[config.mk]
export PLATFORM = asap7
export DESIGN_NAME = reply_fm0_tx
export DESIGN_NICKNAME = d
export VERILOG_FILES = /design/src/rtl/reply_fm0_tx.sv
export SDC_FILE = /design/constraint.sdc
export NUM_CORES = 1
export LEC_CHECK = 0
export ABC_AREA = 0
export BUFFER_PORTS_ARGS = -buffer_cell BUFx4_ASAP7_75t_R
export CAP_MARGIN = 0
export CORE_ASPECT_RATIO = 0.75
export CORE_MARGIN = 1
export CORE_UTILIZATION = 40
export CORNER = BC
export CTS_BUF_LIST = BUFx8_ASAP7_75t_R
export DETAILED_ROUTE_END_ITERATION = 8
export PLACE_DENSITY = 0.74
export REMOVE_ABC_BUFFERS = 1
export SYNTH_ARGS = -nofsm -noshare
export SYNTH_HDL_FRONTEND = slang
export SYNTH_SLANG_ARGS = --single-unit
[constraint.sdc]
# times in ps, capacitances in fF
create_clock -name clk -period 220 [get_ports clk]
set_input_delay 22 -clock clk [delete_from_list [all_inputs] [get_ports clk]]
set_output_delay 22 -clock clk [all_outputs]
set_load 1 [all_outputs]
[src/rtl/reply_fm0_tx.sv]
// FM0 reply transmitter: latches an RN16/handle payload, optionally appends the
// inverted CRC-16, and emits pilot/preamble/data/CRC/EOS half-symbols at DOUB_BLF.
//
// state   | meaning
// IDLE    | waiting for tx_start, tx_out/tx_en low
// PILOT   | 2*PILOT_BITS half-symbols of FM0 data-0 (trext only)
// PRE     | 12 raw preamble half-symbols, MSB first
// DATA    | 16 payload bits, FM0, MSB first; feeds CRC
// CRC     | 16 inverted CRC bits, FM0, MSB first (crc_en only)
// EOS     | dummy data-1 end-of-signalling bit
// DONE    | one-cycle tx_done pulse, modulator off
module reply_fm0_tx #(
  parameter int          PILOT_BITS = 12,
  parameter logic [11:0] PREAMBLE   = 12'b1101_0010_0011,
  parameter logic [15:0] CRC_PRESET = 16'hFFFF
) (
  input  logic        clk,
  input  logic        rst_n,
  input  logic        tx_start,
  input  logic        tx_sel,
  input  logic [15:0] rn16,
  input  logic [15:0] handle,
  input  logic        crc_en,
  input  logic        trext,
  output logic        tx_out,
  output logic        tx_en,
  output logic        tx_busy,
  output logic        tx_done
);

  typedef enum logic [2:0] {
    S_IDLE, S_PILOT, S_PRE, S_DATA, S_CRC, S_EOS, S_DONE
  } state_t;

  localparam logic [6:0] PILOT_LAST = 7'(2 * PILOT_BITS - 1);

  state_t      state_q, state_d;
  logic [6:0]  cnt_q, cnt_d;
  logic        lvl_q, lvl_d;
  logic [15:0] pay_q, pay_d;
  logic [15:0] crc_q, crc_d;
  logic        crc_en_q, crc_en_d;
  logic        trext_q, trext_d;
  logic        cur_bit;
  logic        crc_fb;

  always_ff @(posedge clk or negedge rst_n) begin
    if (!rst_n) begin
      state_q  <= S_IDLE;
      cnt_q    <= '0;
      lvl_q    <= 1'b0;
      pay_q    <= '0;
      crc_q    <= CRC_PRESET;
      crc_en_q <= 1'b0;
      trext_q  <= 1'b0;
    end else begin
      state_q  <= state_d;
      cnt_q    <= cnt_d;
      lvl_q    <= lvl_d;
      pay_q    <= pay_d;
      crc_q    <= crc_d;
      crc_en_q <= crc_en_d;
      trext_q  <= trext_d;
    end
  end

  // cnt_q counts half-symbols down within a state; odd = first half of a bit
  always_comb begin
    state_d  = state_q;
    cnt_d    = cnt_q;
    pay_d    = pay_q;
    crc_d    = crc_q;
    crc_en_d = crc_en_q;
    trext_d  = trext_q;
    lvl_d    = 1'b0;
    crc_fb   = crc_q[15] ^ pay_q[15];

    unique case (state_q)
      S_DATA:  cur_bit = pay_q[15];
      S_CRC:   cur_bit = ~crc_q[15];
      S_EOS:   cur_bit = 1'b1;
      default: cur_bit = 1'b0;
    endcase

    unique case (state_q)
      S_IDLE: begin
        if (tx_start) begin
          pay_d    = tx_sel ? handle : rn16;
          crc_en_d = crc_en;
          trext_d  = trext;
          crc_d    = CRC_PRESET;
          if (trext) begin
            state_d = S_PILOT;
            cnt_d   = PILOT_LAST;
          end else begin
            state_d = S_PRE;
            cnt_d   = 7'd11;
          end
        end
      end
      S_PILOT: begin
        if (cnt_q == '0) begin
          state_d = S_PRE;
          cnt_d   = 7'd11;
        end else cnt_d = cnt_q - 7'd1;
      end
      S_PRE: begin
        if (cnt_q == '0) begin
          state_d = S_DATA;
          cnt_d   = 7'd31;
        end else cnt_d = cnt_q - 7'd1;
      end
      S_DATA: begin
        if (cnt_q[0]) crc_d = {crc_q[14:0], 1'b0} ^ ({16{crc_fb}} & 16'h1021);
        else          pay_d = {pay_q[14:0], 1'b0};
        if (cnt_q == '0) begin
          state_d = crc_en_q ? S_CRC : S_EOS;
          cnt_d   = crc_en_q ? 7'd31 : 7'd1;
        end else cnt_d = cnt_q - 7'd1;
      end
      S_CRC: begin
        if (!cnt_q[0]) crc_d = {crc_q[14:0], 1'b0};
        if (cnt_q == '0) begin
          state_d = S_EOS;
          cnt_d   = 7'd1;
        end else cnt_d = cnt_q - 7'd1;
      end
      S_EOS: begin
        if (cnt_q == '0) state_d = S_DONE;
        else             cnt_d   = cnt_q - 7'd1;
      end
      default: begin
        state_d = S_IDLE;
        cnt_d   = '0;
      end
    endcase

    // level for the half-symbol that will be on the line after this edge
    unique case (state_d)
      S_PRE:                        lvl_d = PREAMBLE[cnt_d[3:0]];
      S_PILOT, S_DATA, S_CRC, S_EOS: lvl_d = cnt_d[0] ? ~lvl_q : (cur_bit ? lvl_q : ~lvl_q);
      default:                      lvl_d = 1'b0;
    endcase
  end

  assign tx_out  = lvl_q;
  assign tx_busy = (state_q != S_IDLE) && (state_q != S_DONE);
  assign tx_en   = tx_busy;
  assign tx_done = (state_q == S_DONE);

endmodule

After elaboration in Yosys (flattened, before gate mapping)
Memory sizes are Yosys's and may differ from the RTL's.
Index checks and enable logic that the tools add are counted.
{"block": "word_totals", "rom_bits": 16, "n_memories": 1, "ff_bits": 44, "output_inout_bits": 4, "inputBits": 38}
{"name": "(name not given)", "depth": 16, "width": 1, "read_ports": 1, "rd_clocked_by_memory_dff": 0, "write_ports": 0, "line_no": "140", "text": "S_PRE: lvl_d = PREAMBLE[cnt_d[3:0]];"}
{"block": "classes", "bitwise_logic": 4, "reduce_logical": 11, "n_mux": 31, "eq_ne": 18, "add_sub_neg": 1, "n_lt_le_gt_ge": 1}
{"operator": "16-bit two-way mux", "n": 6}
{"operator": "16-bit case mux with 3 select lines", "n": 1}
{"operator": "7-bit two-way mux", "n": 6}
{"operator": "7-bit case mux with 6 select lines", "n": 1}
{"operator": "16-bit case mux with 2 select lines", "n": 1}
{"operator": "3-bit two-way mux", "n": 6}
{"operator": "3-bit case mux with 6 select lines", "n": 1}
{"operator": "16-bit by 13-bit XOR with 16-bit output", "n": 1}
{"operator": "3-bit equality test, second input constant", "n": 5}
{"operator": "3-bit by 2-bit equality test with 1-bit output, second input constant", "n": 4}
{"operator": "5-bit two-way mux", "n": 2}
{"operator": "2-bit inequality test, second input constant", "n": 5}
{"operator": "7-bit logical NOT", "n": 1}
{"operator": "7-bit by 1-bit subtractor with 7-bit output, second input constant", "n": 1}
{"operator": "3-bit by 1-bit equality test with 1-bit output, second input constant", "n": 2}
{"operator": "3-bit inequality test, second input constant", "n": 2}
{"operator": "3-bit nonzero test", "n": 2}
{"operator": "4-bit by 5-bit less-than comparator with 1-bit output, second input constant", "n": 1}
{"operator": "1-bit two-way mux", "n": 4}
{"operator": "2-bit AND reduction", "n": 2}
{"operator": "4-bit AND reduction", "n": 1}
{"operator": "4-bit OR reduction", "n": 1}
{"operator": "3-bit logical NOT", "n": 1}
{"operator": "1-bit case mux with 3 select lines", "n": 1}
{"operator": "7 further kinds", "n": 8}

Longest topological paths before layout
Gate-level depths: netlist of run 1.
{"block": "logic_depth", "word_depth": 6, "ltp_mapped": 9, "mapped_depth_nobuf": 8}

Worst setup path after synthesis of run 1
Ideal clock, no wire load.
{"block": "synth_path", "path_type": "reg-to-reg", "from": "register cnt_q[0]", "to": "register lvl_q, in the netlist tx_out", "period_less_slack_ps": 231.6, "path_stages_with_launch": 10, "slack_ps": -11.6, "setup_time_ps": 14.7, "arrival_ps": 216.9, "cell_sequence": "DFFASRHQNx1 BUFx6f AND5x2 AND2x4 AOI221x1 AO221x1 BUFx3 OR3x1 AOI211x1 OA33x2"}
{"block": "synth_via", "elab_chain_cells": 6}
{"element": "start: declaration", "line_no": "38", "text": "logic [6:0] cnt_q, cnt_d;"}
{"element": "start signal: assignment", "line_no": "58", "text": "cnt_q <= cnt_d;"}
{"element": "7-bit by 1-bit subtractor with 7-bit output / 7-bit logical NOT (equally long branches)"}
{"element": "7-bit two-way mux, on equally long branches"}
{"element": "7-bit case mux with 6 select lines *", "line_no": "85", "text": "unique case (state_q)"}
{"element": "named net cnt_d[3]", "line_no": "38"}
{"element": "memory read 16 x 1 bit *"}
{"element": "1-bit two-way mux (not written as such) *", "line_no": "140"}
{"element": "1-bit case mux with 2 select lines *", "line_no": "139", "text": "unique case (state_d)"}
{"element": "end signal: assignment", "line_no": "59", "text": "lvl_q <= lvl_d;"}
{"element": "end: declaration", "line_no": "39", "text": "logic lvl_q, lvl_d;"}
The timed path passes the listed nets; every way through them passes the cells marked *. The select of a mux whose other input is x is not followed.
A chain may end at the register's enable or synchronous reset.

Worst setup path in the final report of run 1
{"block": "layout_path", "from": "register cnt_q[0]", "to": "register lvl_q, in the netlist tx_out"}
{"block": "layout_via", "elab_chain_cells": 6}
{"element": "7-bit by 1-bit subtractor with 7-bit output / 7-bit logical NOT (equally long branches)"}
{"element": "7-bit two-way mux, or another cell as far along", "line_no": "129", "text": "if (cnt_q == '0) state_d = S_DONE;"}
{"element": "7-bit case mux with 6 select lines / 3-bit case mux with 6 select lines (equally long branches)", "line_no": "85"}
{"element": "memory read 16 x 1 bit, or another cell as far along"}
{"element": "1-bit two-way mux (not written as such) / 4-bit OR reduction (equally long branches)", "line_no": "140, 139"}
{"element": "1-bit case mux with 2 select lines / 3-bit inequality test (equally long branches)"}
Parallel ways exist; a longest one is shown, timed or not. The select of a mux whose other input is x is not followed.

==> results of run 1 <==
==> state kept, by name (all words and copies together), names as in the netlist <==
signal    flops
tx_out        1
crc_en_q      1
cnt_q         7
state_q       3
pay_q        16
crc_q        16
==> cells by family after synthesis <==
family / after synthesis / share of synthesized area (%)
buffers and inverters: 51 / 7.43
other: 1 / 0.110
DFF: 44 / 42.1
xor gates and xnor gates: 5 / 2.02
AOI/OAI and AO/OA: 107 / 31.6
and+or+nand+nor: 71 / 16.8
==> timing repair <==
action / in CTS / in global routing
endpoints found under the hold margin: 8 / 0
gates resized for setup: 1 / 3
setup endpoints to repair: 1 / 16
setup buffers: 6 / 1
hold buffers: 1 / 0
pin swaps: 6 / 2
==> cells in the mapped netlist, drive strengths merged <==
cell        n  share of area (%)
OA211      20                5.9
AOI211      1               0.44
AOI221      1               0.51
AND2       25                5.7
OR3         5                1.1
AOI22      16                5.9
OR4         2               0.55
AND5        2                1.0
INV        30                3.3
OR2         4               0.88
DFFASRHQN  44                 42
AND4        2               0.55
AO32        3               0.88
AO21       37                8.2
NAND2      15                3.5
AOI21       5                1.5
OA22        1               0.37
OA21        4                1.0
XNOR2       5                2.0
TIEHI       1               0.11
OAI21       1               0.29
AND3       10                2.2
AO221      17                6.3
NOR2        6                1.3
BUF        21                4.1
OA33        1               0.37
==> how the worst max path moves through the flow <==
stage / startpoint / to / slack (ps)
4_1_cts: cnt_q[0] / tx_out / 0.7
3_5_place_dp: state_q[0] / tx_out / 0.3
3_3_place_gp: cnt_q[2] / tx_out / 4
5_1_grt: cnt_q[0] / tx_out / -5
6_report: cnt_q[0] / tx_out / -0.08
2_1_floorplan: state_q[0] / tx_out / -42
==> final cells by class <==
cell class              count  share of cell area [%]
well taps                  62                    3.56
repair buffers             80                    15.5
clock buffers               5                    1.72
multi-input cells         183                    39.4
flip-flops and latches     44                    32.9
tie cells                  44                    3.79
clock inverters             3                   0.517
inverters                  30                    2.64
==> worst reg2reg max path, stage delays in order (launching register included) <==
cell and delay (ps):
DFFASRHQNx1 48, AND5x2 37, AND2x4 21, AOI221x1 19
AO221x1 30, OR3x1 24, AOI211x1 10, OA33x2 21
==> metrics by stage <==
stage	cell area, um^2	instances	worst slack, ps	TNS (ps)	hold WS, ps
6_report	50.8	451	-0.0837	-0.0837	-0.408
5_1_grt	50.8	451	-4.58	-4.58	1.84
4_1_cts	50.6	450	0.655	0	2.34
3_5_place_dp	48.8	435	0.275	0	36.6
3_3_place_gp	48.8	435	4.43	0	36.9
2_1_floorplan	39.9	301	-41.9	-1032	-3.79
==> power by group <==
part           internal [mW]  switching [mW]  leakage, nW  total, mW
clock network          0.112           0.111        0.957      0.223
registers              0.498          0.0954         5.19      0.594
logic                  0.668           0.637         22.5       1.30
==> routing by layer <==
layer	global-route usage (%)	part of all wire, %	up-vias
M2	18.2	37	1680
M3	14.2	47	220
M1	-	-	1178
M7	0	0	-
M5	2.57	6.3	0
M4	2.02	9.3	46
M6	0	0	0
==> results.toml, run 1 <==
[status]
status = "complete, but fails checks"
failed_checks = "negative hold slack, negative setup slack"

[critical_path]
worstReg2RegStart = "cnt_q[0]"
cp.depth = 7
path_buf_inv = 0
cp-end-kind = "flip-flop"
cp-start-kind = "flip-flop"
critPathRequiredTime_ps = 244
reg2reg_to = "tx_out"
crit_arrival_ps = 245
cp_cell_sequence = "AND5x2 > AND2x4 > AOI221x1 > AO221x1 > OR3x1 > AOI211x1 > OA33x2"
rrSetupSlack_ps = -0.08
cpLargestDelayFamily = "simple AND/OR/NAND/NOR gates"
max_stage_delay_ps = 48
cp_max_fo = 8
rr_worst_depth = 7
path_class = "flip-flop to flip-flop"
slowest_stage = "DFFASRHQNx1"

[place]
gp_congestion = 0.554
hpwl_um = 650
io_buffers = 41

[floorplanning]
die_y_um = 10.6
dieArea_um2 = 143
num_io_pins = 42
die_w_um = 13.5
coreArea_um2 = 95.8
row_count = 31
initial_core_util_pct = 41.4

[sta]
rsz0062_at_grt = "yes"
layout_setup_ws_ps = -0.0837
fin_crit_ps = 220
slew_headroom_pct = 60.0
hold-worst-slack_ps = -0.408
skew_ps = 2.27
hold_viol = 1
tightest_slew_ps = 128
timing.final.max_slew_violations = 0
fin_crit_sh_pct = 100
finalSetupViolCount = 1
max_freq_mhz = 4540

[detailed_routing]
drc = 0
drt_pass1_iterations = 5
routed_wl_um = 854
post_drt_wl_per_cell_um = 1.89
antenna_left = 0
vias = 3124
drtIter0Drc = 79
wl_m4_um = 79
wl_m3_um = 402
via_per_inst = 6.93
m2_length_um = 317

[min_path]
min_path_type = "primary input to async pin"

[cts]
clock_latency_ps = 37
cts_tree = "done"
cts-buffers-inserted = 5
cts_buffer_depth = 2
clk_pin_slew_ps = 14
cts_sinks = 44
cts-root-buf = "BUFx8"
htreeDepth = 2

[global_routing]
grt_max_degree = 45
grt_overflow_total = 0
grt_pass1_vias = 2962
gr-usage-all-layers_pct = 7.55
grt_pass1_wl_mm = 1.40

[job]
cap_violations = 0

[synth]
syn_avg_cell_area_um2 = 0.142
synth_seq_cells = 44
ys_types = 34
syn_area_um2 = 39.6
syn_inst = 279
yosysWarnings = 1
ys_seq_area_share_pct = 42.1

[cells_and_area]
multiInputGateArea_um2 = 20.0
mostFrequentLayoutCells = "DFFASRHQNx1, TIEHIx1, BUFx4, AO21x1, BUFx3"
fill_cells = 498
regArea_um2 = 16.7
drive_gt1_share_pct = 40.1
nets = 426
utilization_pct = 53.0
areaGrowthSynthToFinish_pct = 28.0
diodes = 0

[power]
p_leak_nw = 28.7
powerDensity_nw_per_um2 = 41800
finalPower_mw = 2.12
max-vdd-ir-drop_v = 0.00869
Power figures use the tool's default switching activity.
==> inputs of run 2 (changes only) <==
--- a/config.mk
+++ b/config.mk
@@ -7,14 +7,15 @@
 export LEC_CHECK = 0
 export ABC_AREA = 0
 export BUFFER_PORTS_ARGS = -buffer_cell BUFx4_ASAP7_75t_R
-export CAP_MARGIN = 0
+export CAP_MARGIN = 20
 export CORE_ASPECT_RATIO = 0.75
 export CORE_MARGIN = 1
 export CORE_UTILIZATION = 40
 export CORNER = BC
 export CTS_BUF_LIST = BUFx8_ASAP7_75t_R
 export DETAILED_ROUTE_END_ITERATION = 8
-export PLACE_DENSITY = 0.74
+export GPL_TIMING_DRIVEN = 1
+export PLACE_DENSITY = 0.72
 export REMOVE_ABC_BUFFERS = 1
 export SYNTH_ARGS = -nofsm -noshare
 export SYNTH_HDL_FRONTEND = slang
==> constraint.sdc (replaced) <==
# times in ps, capacitances in fF
create_clock -name clk -period 251 [get_ports clk]
set_input_delay 25.1 -clock clk [delete_from_list [all_inputs] [get_ports clk]]
set_output_delay 25.1 -clock clk [all_outputs]
set_load 1 [all_outputs]
==> results.toml, run 2 (synthesis results as in run 1) <==
[cts]
cts_sinks = 44
cts-buffers-inserted = 5
cts_tree = "done"
clk_pin_slew_ps = 13
cts_hold_repair.buffers = 0
post-cts-setup-buffer-count = 0
htreeDepth = 2
ctsResizeCount = 0
cts_buffer_depth = 2
cts-root-buf = "BUFx8"
clock_latency_ps = 37

[critical_path]
critPathRequiredTime_ps = 285
path_class = "flip-flop to flip-flop"
cp-start-kind = "flip-flop"
cp_max_fo = 8
cp-end-kind = "flip-flop"
crit_arrival_ps = 270

[power]
p_leak_nw = 25.8
powerDensity_nw_per_um2 = 36100
finalPower_mw = 1.75
max-vdd-ir-drop_v = 0.00724

[global_routing]
grt_pass1_vias = 2759
grt_max_degree = 45
grt_overflow_total = 0
grt_pass1_wl_mm = 1.33
gr-usage-all-layers_pct = 7.24

[floorplanning]
num_io_pins = 42
die_y_um = 10.6
row_count = 31
coreArea_um2 = 95.8
die_w_um = 13.5
initial_core_util_pct = 41.4
dieArea_um2 = 143

[detailed_routing]
post_drt_wl_per_cell_um = 1.94
drc = 0
drtIter0Drc = 120
antenna_left = 0
via_per_inst = 7.22
drt_pass1_iterations = 4
vias = 3084
routed_wl_um = 829

[status]
status = "complete, no violations"

[sta]
hold-worst-slack_ps = 7.17
fin_crit_ps = 236
tightest_slew_ps = 109
layout_setup_ws_ps = 14.9
max_freq_mhz = 4230
skew_ps = 1.95
slew_headroom_pct = 66.0
hold_viol = 0
rsz0062_at_grt = "no"
finalSetupViolCount = 0
timing.final.max_slew_violations = 0
fin_crit_sh_pct = 94.1
finalSetupTns_ps = 0

[job]
cap_violations = 0

[cells_and_area]
top_regs = "crc_q (16), pay_q (16), cnt_q (7)"
drive_gt1_share_pct = 35.3
fin_area_um2 = 48.3
fill_cells = 492
utilization_pct = 50.5
diodes = 0
instances_no_fill = 427
areaGrowthSynthToFinish_pct = 22.0
nets = 403
mostFrequentLayoutCells = "DFFASRHQNx1, TIEHIx1, BUFx4, AO21x1, INVx1"

[place]
gp_congestion = 0.564
place_ws_ps = 18.2
hpwl_um = 619
place_area_um2 = 47.3
dp.cells = 419
io_buffers = 41

[min_path]
min_path_type = "primary input to flip-flop"
==> run 2: changes by cell type in the layout (fill, tap and decap cells not counted) <==
cell,before,now
INVx3,1,0
INVx2,2,1
BUFx6f,5,1
BUFx3,33,14
INVx1,28,30
INVx5,1,0
AO21x2,2,1
AO21x1,35,36
==> run 2: power breakdown <==
| part | internal, mW | total (mW) | leakage (nW) | switching, mW |
|---|---|---|---|---|
| sequential | 0.437 | 0.523 | 5.19 | 0.0866 |
| clock | 0.0942 | 0.186 | 0.859 | 0.0914 |
| combinational | 0.512 | 1.04 | 19.7 | 0.526 |
| total | 1.04 | 1.75 | 25.8 | 0.705 |
==> run 2: critical path, cell delays in order (launching register included) <==
cell         delay (ps)
DFFASRHQNx1          51
AND5x2               43
NAND2x2              17
AO21x1               18
OA211x2              23
OR3x1                24
OA211x2              29
OA33x2               25
==> run 2: cell type report <==
cell class,instances,area [um^2],share of cell area [%]
Clock buffer,5,0.875,1.81
Clock inverter,2,0.146,0.302
Inverter,30,1.31,2.71
Multi-Input combinational cell,183,20.0,41.3
Sequential cell,44,16.7,34.5
Tap cell,62,1.81,3.74
Tie cell,44,1.92,3.98
Timing Repair Buffer,57,5.63,11.6
==> run 2: path summary, 6_finish.rpt <==
kind                            startpoint        end  slack, ps  depth (start not counted)
worst max-delay path              cnt_q[2]     tx_out         15                          7
worst min-delay path                crc_en   crc_en_q          7                          2
worst max register to register    cnt_q[2]     tx_out         15                          7
worst min register to register    cnt_q[6]   cnt_q[6]         40                          1
max in group asynchronous            rst_n  crc_q[14]        182                          2
min in group asynchronous            rst_n   pay_q[4]          9                          2
==> run 2: metal layers <==
metal	track usage, %	vias to the layer above	wire, um
M7	0	-	0
M6	0	0	0
M5	2.57	0	46
M4	2.27	63	80
M3	13.0	212	381
M2	17.8	1679	320
M1	-	1130	-
==> inputs of run 3 (changes only) <==
--- a/config.mk
+++ b/config.mk
@@ -10,12 +10,12 @@
 export CAP_MARGIN = 20
 export CORE_ASPECT_RATIO = 0.75
 export CORE_MARGIN = 1
-export CORE_UTILIZATION = 40
+export CORE_UTILIZATION = 55
 export CORNER = BC
 export CTS_BUF_LIST = BUFx8_ASAP7_75t_R
 export DETAILED_ROUTE_END_ITERATION = 8
 export GPL_TIMING_DRIVEN = 1
-export PLACE_DENSITY = 0.72
+export PLACE_DENSITY = 0.89
 export REMOVE_ABC_BUFFERS = 1
 export SYNTH_ARGS = -nofsm -noshare
 export SYNTH_HDL_FRONTEND = slang
==> results.toml, run 3 (synthesis results as in run 1) <==
[cts]
ctsResizeCount = 0
post-cts-setup-buffer-count = 0
cts_tree = "done"
cts-buffers-inserted = 5
clk_pin_slew_ps = 14
cts_hold_repair.buffers = 0
cts_sinks = 44
htreeDepth = 2
clock_latency_ps = 37
cts_buffer_depth = 2
cts-root-buf = "BUFx8"

[detailed_routing]
m2_length_um = 282
wl_m4_um = 110
wl_m3_um = 363
vias = 2996
routed_wl_um = 793
post_drt_wl_per_cell_um = 1.91
drc = 0
drt_pass1_iterations = 5
antenna_left = 0
drtIter0Drc = 152
via_per_inst = 7.22

[power]
p_leak_nw = 25.7
powerDensity_nw_per_um2 = 36800
max-vdd-ir-drop_v = 0.0107
finalPower_mw = 1.76

[global_routing]
gr-usage-all-layers_pct = 9.03
grt_overflow_total = 0
busiest_layer = "M2"
grt_pass1_wl_mm = 1.31
m2_usage_pct = 22.1
grt_max_degree = 45
grt_util_m3_pct = 16.3
use_m4_pct = 3.35
grt_pass1_vias = 2759

[cells_and_area]
fill_cells = 336
top_regs = "crc_q (16), pay_q (16), cnt_q (7)"
mostFrequentLayoutCells = "DFFASRHQNx1, TIEHIx1, BUFx4, AO21x1, INVx1"
areaGrowthSynthToFinish_pct = 21.0
diodes = 0
nets = 400
utilization_pct = 69.9
drive_gt1_share_pct = 35.0

[sta]
slew_headroom_pct = 69.3
fin_crit_sh_pct = 94.3
finalSetupViolCount = 0
skew_ps = 2.33
tightest_slew_ps = 98.1
timing.final.max_slew_violations = 0
hold_viol = 0
finalSetupTns_ps = 0
fin_crit_ps = 237
max_freq_mhz = 4220
layout_setup_ws_ps = 14.2
rsz0062_at_grt = "no"

[job]
cap_violations = 0

[floorplanning]
coreArea_um2 = 68.6
die_y_um = 9.35
row_count = 26
initial_core_util_pct = 57.8
num_io_pins = 42
dieArea_um2 = 110
die_w_um = 11.8

[critical_path]
max_stage_delay_ps = 52
cpLargestDelayFamily = "simple AND/OR/NAND/NOR gates"
crit_arrival_ps = 261
critPathRequiredTime_ps = 275
slowest_stage = "DFFASRHQNx1"
path_class = "flip-flop to flip-flop"
path_buf_inv = 0
cp_cell_sequence = "AND5x2 > AND2x4 > AOI221x1 > AO221x1 > OR3x1 > AOI211x1 > OA33x2"
cp-end-kind = "flip-flop"
cp_max_fo = 9
cp-start-kind = "flip-flop"

[place]
place_ws_ps = 17.6
gp_congestion = 0.540
hpwl_um = 602
io_buffers = 41

[status]
status = "complete, no violations"

[min_path]
min_path_type = "primary input to async pin"
==> run 3: final cells by class <==
| type | instances | area (um^2) | share of cell area [%] |
|---|---|---|---|
| tap | 52 | 1.52 | 3.16 |
| clock inverter | 2 | 0.175 | 0.365 |
| tie | 44 | 1.92 | 4.01 |
| timing repair buffer | 54 | 5.32 | 11.1 |
| clock buffer | 6 | 1.05 | 2.19 |
| inverter | 30 | 1.31 | 2.74 |
| sequential | 44 | 16.7 | 34.8 |
| multi-input combinational | 183 | 20.0 | 41.7 |
==> run 3: power by group <==
group	switching, mW	total [mW]	internal, mW
sequential	0.0909	0.527	0.437
combinational	0.523	1.03	0.506
clock	0.0942	0.208	0.113
==> run 3: worst paths after layout <==
kind                            startpoint         to  slack, ps  cells past startpoint
worst max-delay path              cnt_q[2]     tx_out         14                      7
worst max register to register    cnt_q[2]     tx_out         14                      7
worst min-delay path                 rst_n   cnt_q[3]          2                      1
min in group clk                    crc_en   crc_en_q          6                      2
worst min register to register    cnt_q[6]   cnt_q[6]         40                      1
max in group asynchronous            rst_n  crc_q[13]        206                      1
==> run 3: metal layers <==
layer | share of wire [%] | vias up
M5 | 4.7 | 0
M1 | - | 1125
M7 | 0 | -
M3 | 46 | 250
M2 | 36 | 1586
M6 | 0 | 0
M4 | 14 | 35
==> run 3: stage by stage <==
step | hold slack, ps | cells | instance area [um^2]
floorplan | -0.692 | 301 | 39.9
global placement | 38.6 | 407 | 46.7
detailed placement | 40.1 | 407 | 46.7
CTS | 5.03 | 415 | 48.0
global route | 1.44 | 415 | 48.0
finish | 1.57 | 415 | 48.0
